This design was run with modified .lib files in place of the original ASAP7 PDK's. Gate delays, capacitances and power were changed (see the excerpt below), so these are not the results of the original ASAP7. The PDK's .lef, .gds and wire RC files are unchanged.

[src/rtl/vrf_pkg.sv]
// rtl/vrf_pkg.sv - shared constants, state encoding and lane helpers for the vector register file
package vrf_pkg;

  localparam int VRF_NUM_REGS = 8;
  localparam int VRF_LANES    = 16;
  localparam int VRF_LANE_W   = 16;

  typedef enum logic {
    VRF_CLEAR = 1'b0,
    VRF_RUN   = 1'b1
  } vrf_state_e;

  // Bit offset of the least significant bit of a lane within a packed vector.
  function automatic int lane_lsb(input int lane, input int lane_w);
    return lane * lane_w;
  endfunction

endpackage

[src/rtl/vrf_lane_merge.sv]
// rtl/vrf_lane_merge.sv - per-lane select between an old and a new vector under a lane mask
module vrf_lane_merge
  import vrf_pkg::*;
#(
  parameter int LANES  = VRF_LANES,
  parameter int LANE_W = VRF_LANE_W
) (
  input  logic [LANES*LANE_W-1:0] i_old,
  input  logic [LANES*LANE_W-1:0] i_new,
  input  logic [LANES-1:0]        i_mask,
  output logic [LANES*LANE_W-1:0] o_merged
);

  for (genvar g = 0; g < LANES; g++) begin : g_lane
    assign o_merged[lane_lsb(g, LANE_W) +: LANE_W] =
      i_mask[g] ? i_new[lane_lsb(g, LANE_W) +: LANE_W]
                : i_old[lane_lsb(g, LANE_W) +: LANE_W];
  end

endmodule

[src/rtl/vec_reg_file_masked.sv]
// rtl/vec_reg_file_masked.sv - vector register file, two registered read ports, lane-masked write, post-reset clear
module vec_reg_file_masked
  import vrf_pkg::*;
#(
  parameter int NUM_REGS = VRF_NUM_REGS,
  parameter int LANES    = VRF_LANES,
  parameter int LANE_W   = VRF_LANE_W,
  localparam int VW      = LANES * LANE_W,
  localparam int AW      = $clog2(NUM_REGS)
) (
  input  logic             clk,
  input  logic             rst,
  input  logic             rd_en,
  input  logic [AW-1:0]    rd_addr_1,
  input  logic [AW-1:0]    rd_addr_2,
  output logic [VW-1:0]    data_1,
  output logic [VW-1:0]    data_2,
  input  logic             wr_en,
  input  logic [AW-1:0]    wr_dst,
  input  logic [VW-1:0]    wr_data,
  input  logic [LANES-1:0] wr_lane_mask,
  output logic             ready
);

  logic [VW-1:0] r_regs [NUM_REGS];
  logic [AW-1:0] r_cnt;
  vrf_state_e    r_state;
  vrf_state_e    w_state_nxt;

  logic             w_wr_ok;
  logic [LANES-1:0] w_fwd_mask_1;
  logic [LANES-1:0] w_fwd_mask_2;
  logic [VW-1:0]    w_wr_merged;
  logic [VW-1:0]    w_fwd_1;
  logic [VW-1:0]    w_fwd_2;

  assign w_wr_ok      = wr_en && (r_state == VRF_RUN);
  assign w_fwd_mask_1 = (w_wr_ok && (wr_dst == rd_addr_1)) ? wr_lane_mask : '0;
  assign w_fwd_mask_2 = (w_wr_ok && (wr_dst == rd_addr_2)) ? wr_lane_mask : '0;

  // Storage update and both forwarding paths share the same merge so they always agree.
  vrf_lane_merge #(.LANES(LANES), .LANE_W(LANE_W)) u_merge_wr (
    .i_old(r_regs[wr_dst]), .i_new(wr_data), .i_mask(wr_lane_mask), .o_merged(w_wr_merged)
  );
  vrf_lane_merge #(.LANES(LANES), .LANE_W(LANE_W)) u_merge_rd1 (
    .i_old(r_regs[rd_addr_1]), .i_new(wr_data), .i_mask(w_fwd_mask_1), .o_merged(w_fwd_1)
  );
  vrf_lane_merge #(.LANES(LANES), .LANE_W(LANE_W)) u_merge_rd2 (
    .i_old(r_regs[rd_addr_2]), .i_new(wr_data), .i_mask(w_fwd_mask_2), .o_merged(w_fwd_2)
  );

  always_ff @(posedge clk) begin
    if (rst) begin
      r_state <= VRF_CLEAR;
    end else begin
      r_state <= w_state_nxt;
    end
  end

  always_comb begin
    w_state_nxt = r_state;
    if (r_state == VRF_CLEAR && r_cnt == AW'(NUM_REGS - 1)) begin
      w_state_nxt = VRF_RUN;
    end
  end

  always_comb begin
    ready = 1'b0;
    if (r_state == VRF_RUN) begin
      ready = 1'b1;
    end
  end

  always_ff @(posedge clk) begin
    if (rst) begin
      r_cnt <= '0;
    end else if (r_state == VRF_CLEAR) begin
      r_cnt <= r_cnt + AW'(1);
    end
  end

  // Storage has no reset of its own; the clear sequencer zeroes it before reads are allowed.
  always_ff @(posedge clk) begin
    if (!rst) begin
      if (r_state == VRF_CLEAR) begin
        r_regs[r_cnt] <= '0;
      end else if (wr_en) begin
        r_regs[wr_dst] <= w_wr_merged;
      end
    end
  end

  always_ff @(posedge clk) begin
    if (rst) begin
      data_1 <= '0;
      data_2 <= '0;
    end else if (rd_en && r_state == VRF_RUN) begin
      data_1 <= w_fwd_1;
      data_2 <= w_fwd_2;
    end
  end

endmodule
[config.mk]
export PLATFORM = asap7
export DESIGN_NAME = vec_reg_file_masked
export DESIGN_NICKNAME = d
export VERILOG_FILES = /design/src/rtl/vrf_pkg.sv /design/src/rtl/vrf_lane_merge.sv /design/src/rtl/vec_reg_file_masked.sv
export SDC_FILE = /design/constraint.sdc
export NUM_CORES = 2
export LEC_CHECK = 0
export BUFFER_PORTS_ARGS = -buffer_cell BUFx2_ASAP7_75t_R
export CAP_MARGIN = 20
export CORE_MARGIN = 0.5
export CORE_UTILIZATION = 51
export CORNER = WC
export DETAILED_ROUTE_END_ITERATION = 8
export PLACE_DENSITY = 0.7
export REMOVE_ABC_BUFFERS = 1
export SYNTH_ARGS = -nofsm -noshare
export SYNTH_HDL_FRONTEND = slang
export SYNTH_SLANG_ARGS = --single-unit
export WC_NLDM_LIB_FILES = /design/modified/asap7sc7p5t_AO_RVT_SS_nldm_211120.lib /design/modified/asap7sc7p5t_INVBUF_RVT_SS_nldm_220122.lib /design/modified/asap7sc7p5t_OA_RVT_SS_nldm_211120.lib /design/modified/asap7sc7p5t_SIMPLE_RVT_SS_nldm_211120.lib /design/modified/asap7sc7p5t_SEQ_RVT_SS_nldm_220123.lib
[constraint.sdc]
# times in ps, capacitances in fF
create_clock -name clk -period 970 [get_ports clk]
set_input_delay 48.5 -clock clk [delete_from_list [all_inputs] [get_ports clk]]
set_output_delay 48.5 -clock clk [all_outputs]
set_load 1 [all_outputs]
[asap7_excerpts/config.mk]
# Some lines of asap7/config.mk
# A value set with ?= is a default, which the design's own settings replace.
export DONT_USE_CELLS          = *x1p*_ASAP7* *xp*_ASAP7*
export DONT_USE_CELLS          += SDF* ICG*
export MIN_ROUTING_LAYER       ?= M2
export MIN_CLK_ROUTING_LAYER   ?= M4
export MAX_ROUTING_LAYER       ?= M7
[asap7_excerpts/tech.lef]
# Some lines of asap7/lef/asap7_tech_1x_201209.lef
LAYER M1
  TYPE ROUTING ;
  DIRECTION VERTICAL ;
  PITCH 0.036 ;
  WIDTH 0.018 ;
END M1
LAYER M2
  TYPE ROUTING ;
  DIRECTION HORIZONTAL ;
  WIDTH 0.018 ;
  PITCH 0.045 0.036 ;
END M2
LAYER M3
  TYPE ROUTING ;
  DIRECTION VERTICAL ;
  PITCH 0.036 ;
  WIDTH 0.018 ;
END M3
LAYER M4
  TYPE ROUTING ;
  DIRECTION HORIZONTAL ;
  PITCH 0.048 ;
  WIDTH 0.024 ;
END M4
LAYER M5
  TYPE ROUTING ;
  DIRECTION VERTICAL ;
  PITCH 0.048 ;
  WIDTH 0.024 ;
END M5
LAYER M6
  TYPE ROUTING ;
  DIRECTION HORIZONTAL ;
  PITCH 0.064 ;
  WIDTH 0.032 ;
END M6
LAYER M7
  TYPE ROUTING ;
  DIRECTION VERTICAL ;
  PITCH 0.064 ;
  WIDTH 0.032 ;
  TYPE ROUTING ;
  DIRECTION VERTICAL ;
END M7
# Some lines of asap7/lef/asap7sc7p5t_28_R_1x_220121a.lef
SITE asap7sc7p5t
  CLASS CORE ;
  SIZE 0.054 BY 0.270 ;
END asap7sc7p5t
[asap7_excerpts/setRC.tcl]
# Some lines of asap7/setRC.tcl
# Resistance in kohm and capacitance in fF, per um of wire. Final timing uses extracted values instead.
set_layer_rc -layer M2 -resistance 4.62311E-02 -capacitance 1.84542E-01
set_layer_rc -layer M3 -resistance 3.63251E-02 -capacitance 1.53955E-01
set_layer_rc -layer M4 -resistance 2.03083E-02 -capacitance 1.89434E-01
set_layer_rc -layer M5 -resistance 1.93005E-02 -capacitance 1.71593E-01
set_layer_rc -layer M6 -resistance 1.18619E-02 -capacitance 1.76146E-01
set_layer_rc -layer M7 -resistance 1.25311E-02 -capacitance 1.47030E-01
set_wire_rc -signal -resistance 3.23151E-02 -capacitance 1.73323E-01
set_wire_rc -clock -resistance 5.13971E-02 -capacitance 1.44549E-01
[asap7_excerpts/modified/cells.lib]
/* modified .lib: these are not the original PDK's values */
/* Excerpt of the modified library that the flow read. It holds, for a selection of cell families,
   the type with the most instances after synthesis. Some cells of the worst setup path after layout
   are included. Some of that path's arcs have their delay table, with only the index points near
   the path's slews and loads. Of an arc's conditions, only those that set its delay on the path are
   kept. The other tables are samples, cut to their first index points. All files have the units and
   conditions of the first. Other cells, attributes and tables are omitted. */
/* /design/modified/asap7sc7p5t_AO_RVT_SS_nldm_211120.lib (modified) */
library (asap7sc7p5t_AO_RVT_SS_nldm_211120) {
  delay_model : table_lookup;
  capacitive_load_unit (1,ff);
  leakage_power_unit : "1pW";
  time_unit : "1ps";
  voltage_unit : "1V";
  input_threshold_pct_fall : 50;
  input_threshold_pct_rise : 50;
  nom_voltage : 0.63;
  output_threshold_pct_fall : 50;
  output_threshold_pct_rise : 50;
  slew_lower_threshold_pct_fall : 10;
  slew_lower_threshold_pct_rise : 10;
  slew_upper_threshold_pct_fall : 90;
  slew_upper_threshold_pct_rise : 90;
  lu_table_template (delay_template_7x7_x1) {
    variable_1 : input_net_transition;
    variable_2 : total_output_net_capacitance;
  }
  cell (AO21x1_ASAP7_75t_R) {
    area : 0.08748;
    leakage_power () {
      value : 813.741;
    }
    pin (Y) {
      direction : output;
      function : "(A1 * A2) + (B)";
      max_capacitance : 46.08;
    }
    pin (A1) {
      direction : input;
      capacitance : 0.653423;
      rise_capacitance : 0.653423;
      fall_capacitance : 0.643966;
    }
    pin (A2) {
      direction : input;
      capacitance : 0.67088;
      rise_capacitance : 0.670578;
      fall_capacitance : 0.67088;
    }
    pin (B) {
      direction : input;
      capacitance : 0.672009;
      rise_capacitance : 0.667183;
      fall_capacitance : 0.672009;
    }
  }
  cell (AO221x2_ASAP7_75t_R) {
    area : 0.16038;
    pin (Y) {
      direction : output;
      function : "(A1 * A2) + (B1 * B2) + (C)";
      max_capacitance : 92.16;
      timing () {
        related_pin : "A1";
        timing_sense : positive_unate;
        timing_type : combinational;
        when : "(A2 * B1 * !B2 * !C)";
        cell_rise (delay_template_7x7_x1) {
          index_1 ("160, 320");
          index_2 ("23.04, 46.08");
          values ( \
            "152.324, 220.478", \
            "180.096, 248.385" \
          );
        }
      }
    }
    pin (A1) {
      direction : input;
      capacitance : 0.55434;
      rise_capacitance : 0.549038;
      fall_capacitance : 0.55434;
    }
    pin (A2) {
      direction : input;
      capacitance : 0.513805;
      rise_capacitance : 0.512926;
      fall_capacitance : 0.513805;
    }
    pin (B1) {
      direction : input;
      capacitance : 0.614128;
      rise_capacitance : 0.613749;
      fall_capacitance : 0.614128;
    }
    pin (B2) {
      direction : input;
      capacitance : 0.572247;
      rise_capacitance : 0.572247;
      fall_capacitance : 0.567433;
    }
    pin (C) {
      direction : input;
      capacitance : 0.568721;
      rise_capacitance : 0.56375;
      fall_capacitance : 0.568721;
    }
  }
}
/* /design/modified/asap7sc7p5t_INVBUF_RVT_SS_nldm_220122.lib (modified) */
library (asap7sc7p5t_INVBUF_RVT_SS_nldm_211120) {
  lu_table_template (delay_template_7x7_x1) {
    variable_1 : input_net_transition;
    variable_2 : total_output_net_capacitance;
  }
  cell (BUFx24_ASAP7_75t_R) {
    area : 0.4374;
    pin (Y) {
      direction : output;
      function : "A";
      max_capacitance : 1474.56;
      timing () {
        related_pin : "A";
        timing_sense : positive_unate;
        timing_type : combinational;
        cell_rise (delay_template_7x7_x1) {
          index_1 ("80, 160, 320");
          index_2 ("46.08, 92.16");
          values ( \
            "84.6385, 102.72", \
            "107.108, 125.338", \
            "138.376, 157.279" \
          );
        }
      }
    }
    pin (A) {
      direction : input;
      capacitance : 2.66649;
      rise_capacitance : 2.66649;
      fall_capacitance : 2.6632;
    }
  }
  cell (BUFx2_ASAP7_75t_R) {
    area : 0.0729;
    leakage_power () {
      value : 1376.71;
    }
    pin (Y) {
      direction : output;
      function : "A";
      max_capacitance : 92.16;
    }
    pin (A) {
      direction : input;
      capacitance : 0.61793;
      rise_capacitance : 0.61793;
      fall_capacitance : 0.617777;
    }
  }
  cell (INVx1_ASAP7_75t_R) {
    area : 0.04374;
    leakage_power () {
      value : 374.794;
    }
    pin (Y) {
      direction : output;
      function : "!A";
      max_capacitance : 46.08;
      timing () {
        related_pin : "A";
        timing_sense : negative_unate;
        timing_type : combinational;
        cell_rise (delay_template_7x7_x1) {
          index_1 ("5, 10, 20");
          index_2 ("0.72, 1.44, 2.88");
          values ( \
            "10.7309, 15.7932, 25.789", \
            "12.6419, 17.7391, 27.7464", \
            "16.4268, 21.6311, 31.6608" \
          );
        }
      }
    }
    pin (A) {
      direction : input;
      capacitance : 0.584554;
      rise_capacitance : 0.584554;
      fall_capacitance : 0.583893;
    }
  }
}
/* /design/modified/asap7sc7p5t_OA_RVT_SS_nldm_211120.lib (modified) */
library (asap7sc7p5t_OA_RVT_SS_nldm_211120) {
  lu_table_template (delay_template_7x7_x1) {
    variable_1 : input_net_transition;
    variable_2 : total_output_net_capacitance;
  }
  power_lut_template (power_template_7x7_x1) {
    variable_1 : input_transition_time;
    variable_2 : total_output_net_capacitance;
  }
  cell (OA211x2_ASAP7_75t_R) {
    area : 0.11664;
    leakage_power () {
      value : 2154.93;
    }
    pin (Y) {
      direction : output;
      function : "(A1 * B * C) + (A2 * B * C)";
      max_capacitance : 92.16;
      timing () {
        related_pin : "C";
        timing_sense : positive_unate;
        timing_type : combinational;
        when : "(A1 * !A2 * B)";
        cell_fall (delay_template_7x7_x1) {
          index_1 ("10, 20, 40");
          index_2 ("5.76, 11.52, 23.04");
          values ( \
            "113.603, 139.41, 185.227", \
            "118.878, 144.64, 190.492", \
            "129.892, 155.702, 201.557" \
          );
        }
      }
      internal_power () {
        related_pin : "C";
        when : "(!A1 * A2 * B)";
        rise_power (power_template_7x7_x1) {
          index_1 ("5, 10, 20");
          index_2 ("1.44, 2.88, 5.76");
          values ( \
            "0.131226, 0.134665, 0.139554", \
            "0.130609, 0.134058, 0.138992", \
            "0.129522, 0.133245, 0.138111" \
          );
        }
      }
    }
    pin (A1) {
      direction : input;
      capacitance : 0.425367;
      rise_capacitance : 0.423051;
      fall_capacitance : 0.425367;
    }
    pin (A2) {
      direction : input;
      capacitance : 0.452519;
      rise_capacitance : 0.452519;
      fall_capacitance : 0.452096;
    }
    pin (B) {
      direction : input;
      capacitance : 0.343045;
      rise_capacitance : 0.343045;
      fall_capacitance : 0.338339;
    }
    pin (C) {
      direction : input;
      capacitance : 0.352647;
      rise_capacitance : 0.352647;
      fall_capacitance : 0.346173;
    }
  }
  cell (OA21x2_ASAP7_75t_R) {
    area : 0.10206;
    pin (Y) {
      direction : output;
      function : "(A1 * B) + (A2 * B)";
      max_capacitance : 92.16;
      timing () {
        related_pin : "A2";
        timing_sense : positive_unate;
        timing_type : combinational;
        cell_rise (delay_template_7x7_x1) {
          index_1 ("160, 320");
          index_2 ("1.44, 2.88");
          values ( \
            "99.2569, 108.413", \
            "127.511, 138.027" \
          );
        }
      }
    }
    pin (A1) {
      direction : input;
      capacitance : 0.482225;
      rise_capacitance : 0.477831;
      fall_capacitance : 0.482225;
    }
    pin (A2) {
      direction : input;
      capacitance : 0.510349;
      rise_capacitance : 0.510349;
      fall_capacitance : 0.509616;
    }
    pin (B) {
      direction : input;
      capacitance : 0.499712;
      rise_capacitance : 0.499712;
      fall_capacitance : 0.494014;
    }
  }
}
/* /design/modified/asap7sc7p5t_SIMPLE_RVT_SS_nldm_211120.lib (modified) */
library (asap7sc7p5t_SIMPLE_RVT_SS_nldm_211120) {
  lu_table_template (delay_template_7x7_x1) {
    variable_1 : input_net_transition;
    variable_2 : total_output_net_capacitance;
  }
  power_lut_template (power_template_7x7_x1) {
    variable_1 : input_transition_time;
    variable_2 : total_output_net_capacitance;
  }
  cell (AND4x1_ASAP7_75t_R) {
    area : 0.10206;
    leakage_power () {
      value : 1203.56;
    }
    pin (Y) {
      direction : output;
      function : "(A * B * C * D)";
      max_capacitance : 46.08;
      timing () {
        related_pin : "A";
        timing_sense : positive_unate;
        timing_type : combinational;
        cell_rise (delay_template_7x7_x1) {
          index_1 ("5, 10");
          index_2 ("0.72, 1.44");
          values ( \
            "34.4808, 40.2135", \
            "35.3947, 41.107" \
          );
        }
      }
    }
    pin (A) {
      direction : input;
      capacitance : 0.741102;
      rise_capacitance : 0.74022;
      fall_capacitance : 0.741102;
    }
    pin (B) {
      direction : input;
      capacitance : 0.684661;
      rise_capacitance : 0.684661;
      fall_capacitance : 0.672857;
    }
    pin (C) {
      direction : input;
      capacitance : 0.679794;
      rise_capacitance : 0.679794;
      fall_capacitance : 0.665937;
    }
    pin (D) {
      direction : input;
      capacitance : 0.705485;
      rise_capacitance : 0.705485;
      fall_capacitance : 0.689835;
    }
  }
  cell (NAND2x1_ASAP7_75t_R) {
    area : 0.08748;
    leakage_power () {
      value : 805.721;
    }
    pin (Y) {
      direction : output;
      function : "(!A) + (!B)";
      max_capacitance : 46.08;
      timing () {
        related_pin : "A";
        timing_sense : negative_unate;
        timing_type : combinational;
        cell_rise (delay_template_7x7_x1) {
          index_1 ("5, 10, 20");
          index_2 ("0.72, 1.44, 2.88");
          values ( \
            "18.2664, 24.0584, 35.3984", \
            "20.2728, 26.1146, 37.5017", \
            "24.5899, 30.3962, 41.7836" \
          );
        }
      }
      internal_power () {
        related_pin : "B";
        rise_power (power_template_7x7_x1) {
          index_1 ("5, 10");
          index_2 ("0.72, 1.44, 2.88");
          values ( \
            "0.120771, 0.124548, 0.127296", \
            "0.11581, 0.12054, 0.123816" \
          );
        }
      }
    }
    pin (A) {
      direction : input;
      capacitance : 1.00814;
      rise_capacitance : 1.00814;
      fall_capacitance : 0.972738;
    }
    pin (B) {
      direction : input;
      capacitance : 1.00764;
      rise_capacitance : 1.00754;
      fall_capacitance : 1.00764;
    }
  }
  cell (NOR2x1_ASAP7_75t_R) {
    area : 0.08748;
    leakage_power () {
      value : 635.689;
    }
    pin (Y) {
      direction : output;
      function : "(!A * !B)";
      max_capacitance : 46.08;
      timing () {
        related_pin : "A";
        timing_sense : negative_unate;
        timing_type : combinational;
        cell_fall (delay_template_7x7_x1) {
          index_1 ("40, 80");
          index_2 ("0.72, 1.44, 2.88, 5.76");
          values ( \
            "28.3904, 34.0139, 43.1522, 59.8376", \
            "39.0988, 46.6568, 59.0356, 78.6265" \
          );
        }
      }
    }
    pin (A) {
      direction : input;
      capacitance : 0.987215;
      rise_capacitance : 0.958747;
      fall_capacitance : 0.987215;
    }
    pin (B) {
      direction : input;
      capacitance : 1.00344;
      rise_capacitance : 1.00344;
      fall_capacitance : 1.00163;
    }
  }
  cell (OR3x1_ASAP7_75t_R) {
    area : 0.08748;
    leakage_power () {
      value : 829.201;
    }
    pin (Y) {
      direction : output;
      function : "(A) + (B) + (C)";
      max_capacitance : 46.08;
      timing () {
        related_pin : "A";
        timing_sense : positive_unate;
        timing_type : combinational;
        cell_rise (delay_template_7x7_x1) {
          index_1 ("5, 10");
          index_2 ("0.72, 1.44");
          values ( \
            "15.7857, 19.7847", \
            "17.2167, 21.2355" \
          );
        }
      }
    }
    pin (A) {
      direction : input;
      capacitance : 0.746883;
      rise_capacitance : 0.746883;
      fall_capacitance : 0.745877;
    }
    pin (B) {
      direction : input;
      capacitance : 0.694828;
      rise_capacitance : 0.68586;
      fall_capacitance : 0.694828;
    }
    pin (C) {
      direction : input;
      capacitance : 0.695537;
      rise_capacitance : 0.683386;
      fall_capacitance : 0.695537;
    }
  }
  cell (XNOR2x2_ASAP7_75t_R) {
    area : 0.16038;
    leakage_power () {
      value : 2689.57;
    }
    pin (Y) {
      direction : output;
      function : "(A * B) + (!A * !B)";
      max_capacitance : 92.16;
      timing () {
        related_pin : "A";
        timing_sense : positive_unate;
        timing_type : combinational;
        when : "B";
        cell_rise (delay_template_7x7_x1) {
          index_1 ("5, 10");
          index_2 ("1.44, 2.88");
          values ( \
            "31.2591, 37.028", \
            "32.5564, 38.3273" \
          );
        }
      }
    }
    pin (A) {
      direction : input;
      capacitance : 1.0285;
      rise_capacitance : 1.02757;
      fall_capacitance : 1.0285;
    }
    pin (B) {
      direction : input;
      capacitance : 0.979022;
      rise_capacitance : 0.979022;
      fall_capacitance : 0.881959;
    }
  }
}
/* /design/modified/asap7sc7p5t_SEQ_RVT_SS_nldm_220123.lib (modified) */
library (asap7sc7p5t_SEQ_RVT_SS_nldm_220123) {
  lu_table_template (delay_template_7x7) {
    variable_1 : input_net_transition;
    variable_2 : total_output_net_capacitance;
  }
  power_lut_template (passive_power_template_7x1) {
    variable_1 : input_transition_time;
  }
  cell (DFFHQNx1_ASAP7_75t_R) {
    area : 0.2916;
    leakage_power () {
      value : 2140.8;
    }
    pin (QN) {
      direction : output;
      function : "IQN";
      max_capacitance : 46.08;
      timing () {
        related_pin : "CLK";
        timing_sense : non_unate;
        timing_type : rising_edge;
        cell_rise (delay_template_7x7) {
          index_1 ("20, 40");
          index_2 ("1.44, 2.88");
          values ( \
            "98.4142, 113.43", \
            "106.572, 121.588" \
          );
        }
      }
    }
    pin (CLK) {
      direction : input;
      capacitance : 0.531499;
      rise_capacitance : 0.531415;
      fall_capacitance : 0.531499;
      internal_power () {
        when : "(!D * !QN)";
        fall_power (passive_power_template_7x1) {
          index_1 ("5, 10");
          values ( \
            "0.266268, 0.265027" \
          );
        }
      }
    }
    pin (D) {
      direction : input;
      capacitance : 0.624424;
      rise_capacitance : 0.624424;
      fall_capacitance : 0.617202;
    }
    ff (IQN,IQNN) {
      clocked_on : "CLK";
      next_state : "!D";
    }
  }
}
(results with the modified .lib)
== After elaboration in Yosys (flattened, before gate mapping) ==
Memories as Yosys holds them, arrays and structs flattened. A register that Yosys moved wholly into a read port is not among the register bits.
Cells that the tools add are included.
Storage, ports and cells
  flip-flop bits (word level): 4
  latch bits: 0
  bits in writable memories: 2048
  ROM bits: 0
  input port bits: 285
  logic and storage cells: 68
  memories: 1
Memory list
  r_regs: depth 8, width 256, rd ports 2, clocked after memory_dff 2, write ports 1, RTL line vec_reg_file_masked.sv:25  | logic [VW-1:0] r_regs [NUM_REGS];
Cells by class
  add/sub/neg operators: 1
  $mul: 0
  div/mod/pow operators: 0
  magnitude comparators: 0
  equal/unequal tests: 17
  shifts and indexed selects: 0
  mux-type cells: 27
  bitwise logic cells: 1
  reduce and logical (&&, ||, !) cells: 19
Operators with widths (count)
  two-way mux 16 bit: 17
  two-way mux 256 bit: 1
  OR reduction 256 bit: 1
  AND reduction 2 bit: 16
  inequality test 1 bit (second input constant): 16
  two-way mux 1 bit: 8
  adder 3 x 1 -> 3 bit (second input constant): 1
  == test 3 bit (second input constant): 1
  two-way mux 3 bit: 1
  logical AND 1 bit: 2
  NOT 1 bit: 1

== Longest topological paths before layout ==
  depth after elaboration: 7
  depth in mapped cells: 12

== Modules after synthesis ==
Synthesis repeated with hierarchy kept, for this count alone.
Second synthesis, totals
  cells, all modules: 22510
  area total of the unflattened synthesis: 2534.456 um^2
By module, submodules not included
  vec_reg_file_masked: instances 1, cells each 20830, area each 2376.336 um^2
  vrf_lane_merge: instances 3, cells each 560, area each 52.707 um^2

== Worst setup path after synthesis ==
OpenSTA, ideal clock, no wires.
  kind: flip-flop to flip-flop
  start: register r_state
  end: memory r_regs[0][101] (netlist bit)
  library setup time: 36.0 ps
  arrival: 746.8 ps
  data required time: 934.0 ps
  setup slack: 187.2 ps
  cell stages (with the launch flop): 11
  clock period less this slack: 782.8 ps
  cell sequence: DFFHQNx1 BUFx6f NOR2x1 OA211x2 BUFx6f BUFx6f OAI21x1 BUFx6f AO221x2 BUFx3 OA21x2
On the way
  longest elaborated chain between the ends: 6
RTL lines
  start: declaration: RTL line vec_reg_file_masked.sv:27  | vrf_state_e r_state;
  start signal: assignment: RTL line vec_reg_file_masked.sv:56  | r_state <= w_state_nxt;
  two-way mux 1 bit: RTL line vec_reg_file_masked.sv:85  | if (r_state == VRF_CLEAR) begin
  two-way mux 1 bit: RTL line vec_reg_file_masked.sv:84  | if (!rst) begin
  two-way mux 1 bit (implied by the code): RTL line vec_reg_file_masked.sv:88  | r_regs[wr_dst] <= w_wr_merged;
  AND reduction 2 bit (no source line)
  OR reduction 256 bit (no source line)
  two-way mux 256 bit (no source line) (tied with other cells)
  end: declaration: RTL line vec_reg_file_masked.sv:25
Several ways; a longest one is shown, not always the timed one.

== Worst setup path after layout ==
  start: register r_state
  end: memory r_regs[2][62] (netlist bit)
The elaborated chain is that of the path after synthesis.

== Use of the excerpt's cells after synthesis ==
Instances and area
  NAND2x1: count 4105, area of all instances 359.105 um^2
  OA211x2: count 3074, area of all instances 358.551 um^2
  DFFHQNx1: count 2564, area of all instances 747.662 um^2
  OA21x2: count 2304, area of all instances 235.146 um^2
  BUFx2: count 2200, area of all instances 160.380 um^2
  INVx1: count 1548, area of all instances 67.710 um^2
  OR3x1: count 1059, area of all instances 92.641 um^2
  AO21x1: count 1040, area of all instances 90.979 um^2
  AND4x1: count 514, area of all instances 52.459 um^2
  AO221x2: count 60, area of all instances 9.623 um^2
  NOR2x1: count 5, area of all instances 0.437 um^2
  XNOR2x2: count 2, area of all instances 0.321 um^2
  types not in the excerpt (14): count 556, area of all instances 63.277 um^2
  all cells: count 19031, area of all instances 2238.292 um^2

== Slew, load and delay along the final worst setup path ==
Extracted parasitics: loads include the wires, and delays are computed at the effective capacitance, not at the whole load.
Start of the path
  kind: flip-flop to flip-flop
  clock arrival at the launching flip-flop: 223.1 ps
Arcs
  DFFHQNx1: arc CLK to QN, edge in and out rise to rise, wire delay to the input 0.0 ps, slew at the input 29.1 ps, load 1.80 fF, arc delay 105.9 ps
  NOR2x1: arc A to Y, edge in and out rise to fall, wire delay to the input 0.1 ps, slew at the input 53.0 ps, load 1.61 fF, arc delay 39.3 ps
  OA211x2: arc C to Y, edge in and out fall to fall, wire delay to the input 0.1 ps, slew at the input 38.8 ps, load 17.55 fF, arc delay 177.4 ps
  OAI21x1: arc A1 to Y, edge in and out fall to rise, wire delay to the input 3.6 ps, slew at the input 168.0 ps, load 2.98 fF, arc delay 106.6 ps
  BUFx24: arc A to Y, edge in and out rise to rise, wire delay to the input 0.4 ps, slew at the input 137.3 ps, load 73.28 fF, arc delay 98.2 ps
  AO221x2: arc A1 to Y, edge in and out rise to rise, wire delay to the input 46.2 ps, slew at the input 164.8 ps, load 36.76 fF, arc delay 191.1 ps
  OA21x2: arc A2 to Y, edge in and out rise to rise, wire delay to the input 5.2 ps, slew at the input 263.3 ps, load 0.66 fF, arc delay 112.0 ps
End of the path
  arrival: 1109.2 ps
  data required time: 1153.9 ps
  setup slack: 44.7 ps

(results with the modified .lib)
==> results.py <==
metrics = {
    "power_and_ir_drop": {
        "total_power_mw": 7.67,
        "internal-power_mw": 4.61,
        "vdd_ir_drop_max_uv": 1720,
        "p_sw_mw": 3.04,
        "sw_frac_of_total": 0.397,
        "power_frac_comb": 0.372,
        "p_per_area_nw_per_um2": 3320,
        "seqPwrFrac": 0.390,
        "p_clk_frac": 0.237,
        "p_leak_nw": 21800,
    },
    "setup_path": {
        "r2r-start": "r_state",
        "critPathKind": "reg -> reg",
        "cp_data_required_time_ps": 1154,
        "cp-end-kind": "register",
        "startpoint_type": "register",
        "critPathMaxFanout": 64,
        "crit_arrival_ps": 1109,
        "worstSetupStartpoint": "r_state",
    },
    "sta": {
        "rsz0062_at_grt": "false",
        "clock-skew-final_ps": 23.6,
        "slew_headroom": -0.314,
        "finalCritPeriodShare": 0.954,
        "final_max_slew_viol_count": 71,
        "fin_crit_ps": 925,
        "tightest_slew_ps": 421,
        "worst_slack_ps": 44.7,
        "hold_violations": 0,
        "setup_viol": 0,
        "clock.fmax_ghz": 1.08,
    },
    "global_routing": {
        "grt_pass1_vias": 150000,
        "grt_pass1_wl_um": 94500,
        "grt_overflow": 0,
        "grt_max_degree": 133,
        "gr-usage-all-layers": 0.171,
    },
    "place": {
        "placed_area_um2": 2180,
        "place_congestion": 0.576,
        "dp.cells": 18500,
        "dp.final_hpwl_um": 40200,
        "pre_cts_slack_ps": 50.3,
        "portBuffers": 797,
    },
    "cts": {
        "clk_pin_slew_ps": 30,
        "cts_buffers": 144,
        "cts_tree": "built",
        "clock-sinks": 2564,
        "cts_setup_buffers": 0,
        "clk_latency_ps": 231,
        "cts_max_path_buffers": 4,
        "htreeDepth": 4,
        "cts_root_buffer": "BUFx16f",
    },
    "synthesis": {
        "ys_seq_area_frac": 0.334,
        "synthAdderAreaFrac": 0,
        "ys_ff_latch": 2564,
        "synth_ff_type": "DFFHQNx1",
        "synthDistinctLibCells": 26,
        "synth-simple-area-share": 0.227,
        "synth-compound-area-share": 0.318,
        "ys_warn_count": 1,
        "avgSynthCellArea_um2": 0.118,
        "synth_comb_area_leader": "compound AO/OA/AOI/OAI gates",
        "synthArstFlopShare": 0,
        "yosys.area_share.xor_xnor": 0.000143,
        "synth_area_um2": 2240,
        "synthCells": 19000,
    },
    "die": {
        "rows": 245,
        "core-area_um2": 4380,
        "initial_utilization": 0.511,
        "boundaryPins": 798,
        "chipWidth_um": 67.2,
        "fp.dieH_um": 67.2,
        "die_area_um2": 4520,
    },
    "route": {
        "via_per_inst": 9.28,
        "drt_first_pass_iters": 6,
        "ant_nets": 0,
        "vias": 181000,
        "drc_errors": 0,
        "drt_iter0_drc": 5132,
        "post_drt_wl_per_cell_um": 3.48,
        "wirelength_um": 67700,
    },
    "hold_path": {
        "hp-class": "in -> reg",
        "holdCritStartpoint": "wr_data[131]",
    },
    "layout": {
        "layout-drive-gt1-share": 0.420,
        "diodes": 0,
        "fin_cells": 19500,
        "fin_nets": 18900,
        "fin_area_um2": 2310,
        "layout_common_cells": "4104 x NAND2x1, 3074 x OA211x2, 2564 x DFFHQNx1",
        "syn2layout_area_growth_pct": 3.21,
        "final_util": 0.528,
        "layout_commonest_cell": "NAND2x1",
        "fillers": 22500,
    },
    "outcome": {
        "status": "finished, violations left",
        "violations": "max-slew violations",
    },
    "flow_run": {
        "drv_cap": 0,
    },
}
-- final timing paths --
| path | endpoint | slack (ps) | cells after the start |
|---|---|---|---|
| max | r_regs[2][62] | 45 | 6 |
| min | r_regs[4][131] | 32 | 5 |
| max reg2reg | r_regs[2][62] | 45 | 6 |
| min reg2reg | r_regs[5][212] | 131 | 2 |
-- worst max-delay path, stage by stage, from the launching register on --
cell      delay, ps
DFFHQNx1        106
NOR2x1           39
OA211x2         177
OAI21x1         107
BUFx24           98
AO221x2         191
OA21x2          112
-- per-stage QoR --
| stage | TNS, ps | hold slack (ps) |
|---|---|---|
| global placement | 0 | 93.0 |
| detailed placement | 0 | 94.1 |
| CTS | 0 | 0.0482 |
| global route | 0 | 16.0 |
| finish | 0 | 32.0 |
| floorplan | -9745670 | 36.7 |
-- area by class of cell --
class	instances	area, um2	share of cell area
Multi-Input combinational cell	12300	1220	0.528
Sequential cell	2564	748	0.324
Clock buffer	163	67.6	0.0292
Tap cell	737	21.5	0.00930
Timing Repair Buffer	2054	175	0.0759
Clock inverter	89	9.56	0.00414
Inverter	1548	68.0	0.0294
-- layer usage --
| layer | routed length [um] | up-vias | track usage | part of all wire |
|---|---|---|---|---|
| M7 | 23 | - | 0.000559 | 0.00034 |
| M6 | 39 | 12 | 0 | 0.00058 |
| M3 | 32000 | 15600 | 0.347 | 0.47 |
| M5 | 2060 | 47 | 0.0306 | 0.030 |
| M1 | - | 64300 | - | - |
| M2 | 23100 | 99000 | 0.401 | 0.34 |
| M4 | 10600 | 1695 | 0.0537 | 0.16 |
-- repair_timing --
action | 4_1_cts | 5_1_grt
endpoints found under the hold margin | 2492 | 0
hold buffers | 725 | 0
resized for setup | 0 | 0
-- state kept, by name, indices dropped and copies added, names as in the netlist --
name     cells
data_1     256
r_cnt        3
r_regs    2048
r_state      1
data_2     256
-- power groups by stage --
stage	clock network [mW]	logic, mW	registers [mW]
after floorplan	0	2.45	2.98
after global placement	0	2.75	3.04
after detailed placement	0	2.78	3.04
after CTS	1.81	2.82	2.99
after global routing	1.89	2.99	3.05
final	1.82	2.86	3.00
-- synthesized netlist by cell type (10+ instances only) --
cell / n / area, um2
NAND2x1: 4105 / 359
OA211x2: 3074 / 359
DFFHQNx1: 2564 / 748
OA21x2: 2304 / 235
BUFx2: 2200 / 160
INVx1: 1548 / 67.7
OR3x1: 1059 / 92.6
AO21x1: 1040 / 91.0
AND4x1: 514 / 52.5
BUFx3: 272 / 23.8
BUFx6f: 131 / 19.1
AO221x1: 68 / 9.91
AO221x2: 60 / 9.62
AOI21x1: 17 / 1.98
AND2x2: 15 / 1.31
OR4x1: 10 / 1.02
-- cells by family (layout without fill, tap and decap cells) --
logic type             Yosys count  count (layout)
flip-flops                    2564            2564
buffers and inverters         4155            3854
AND/OR/NAND/NOR               5717            5717
AO/OA/AOI/OAI                 6593            6593
XOR/XNOR                         2               2
Power figures use the tool's default switching activity.
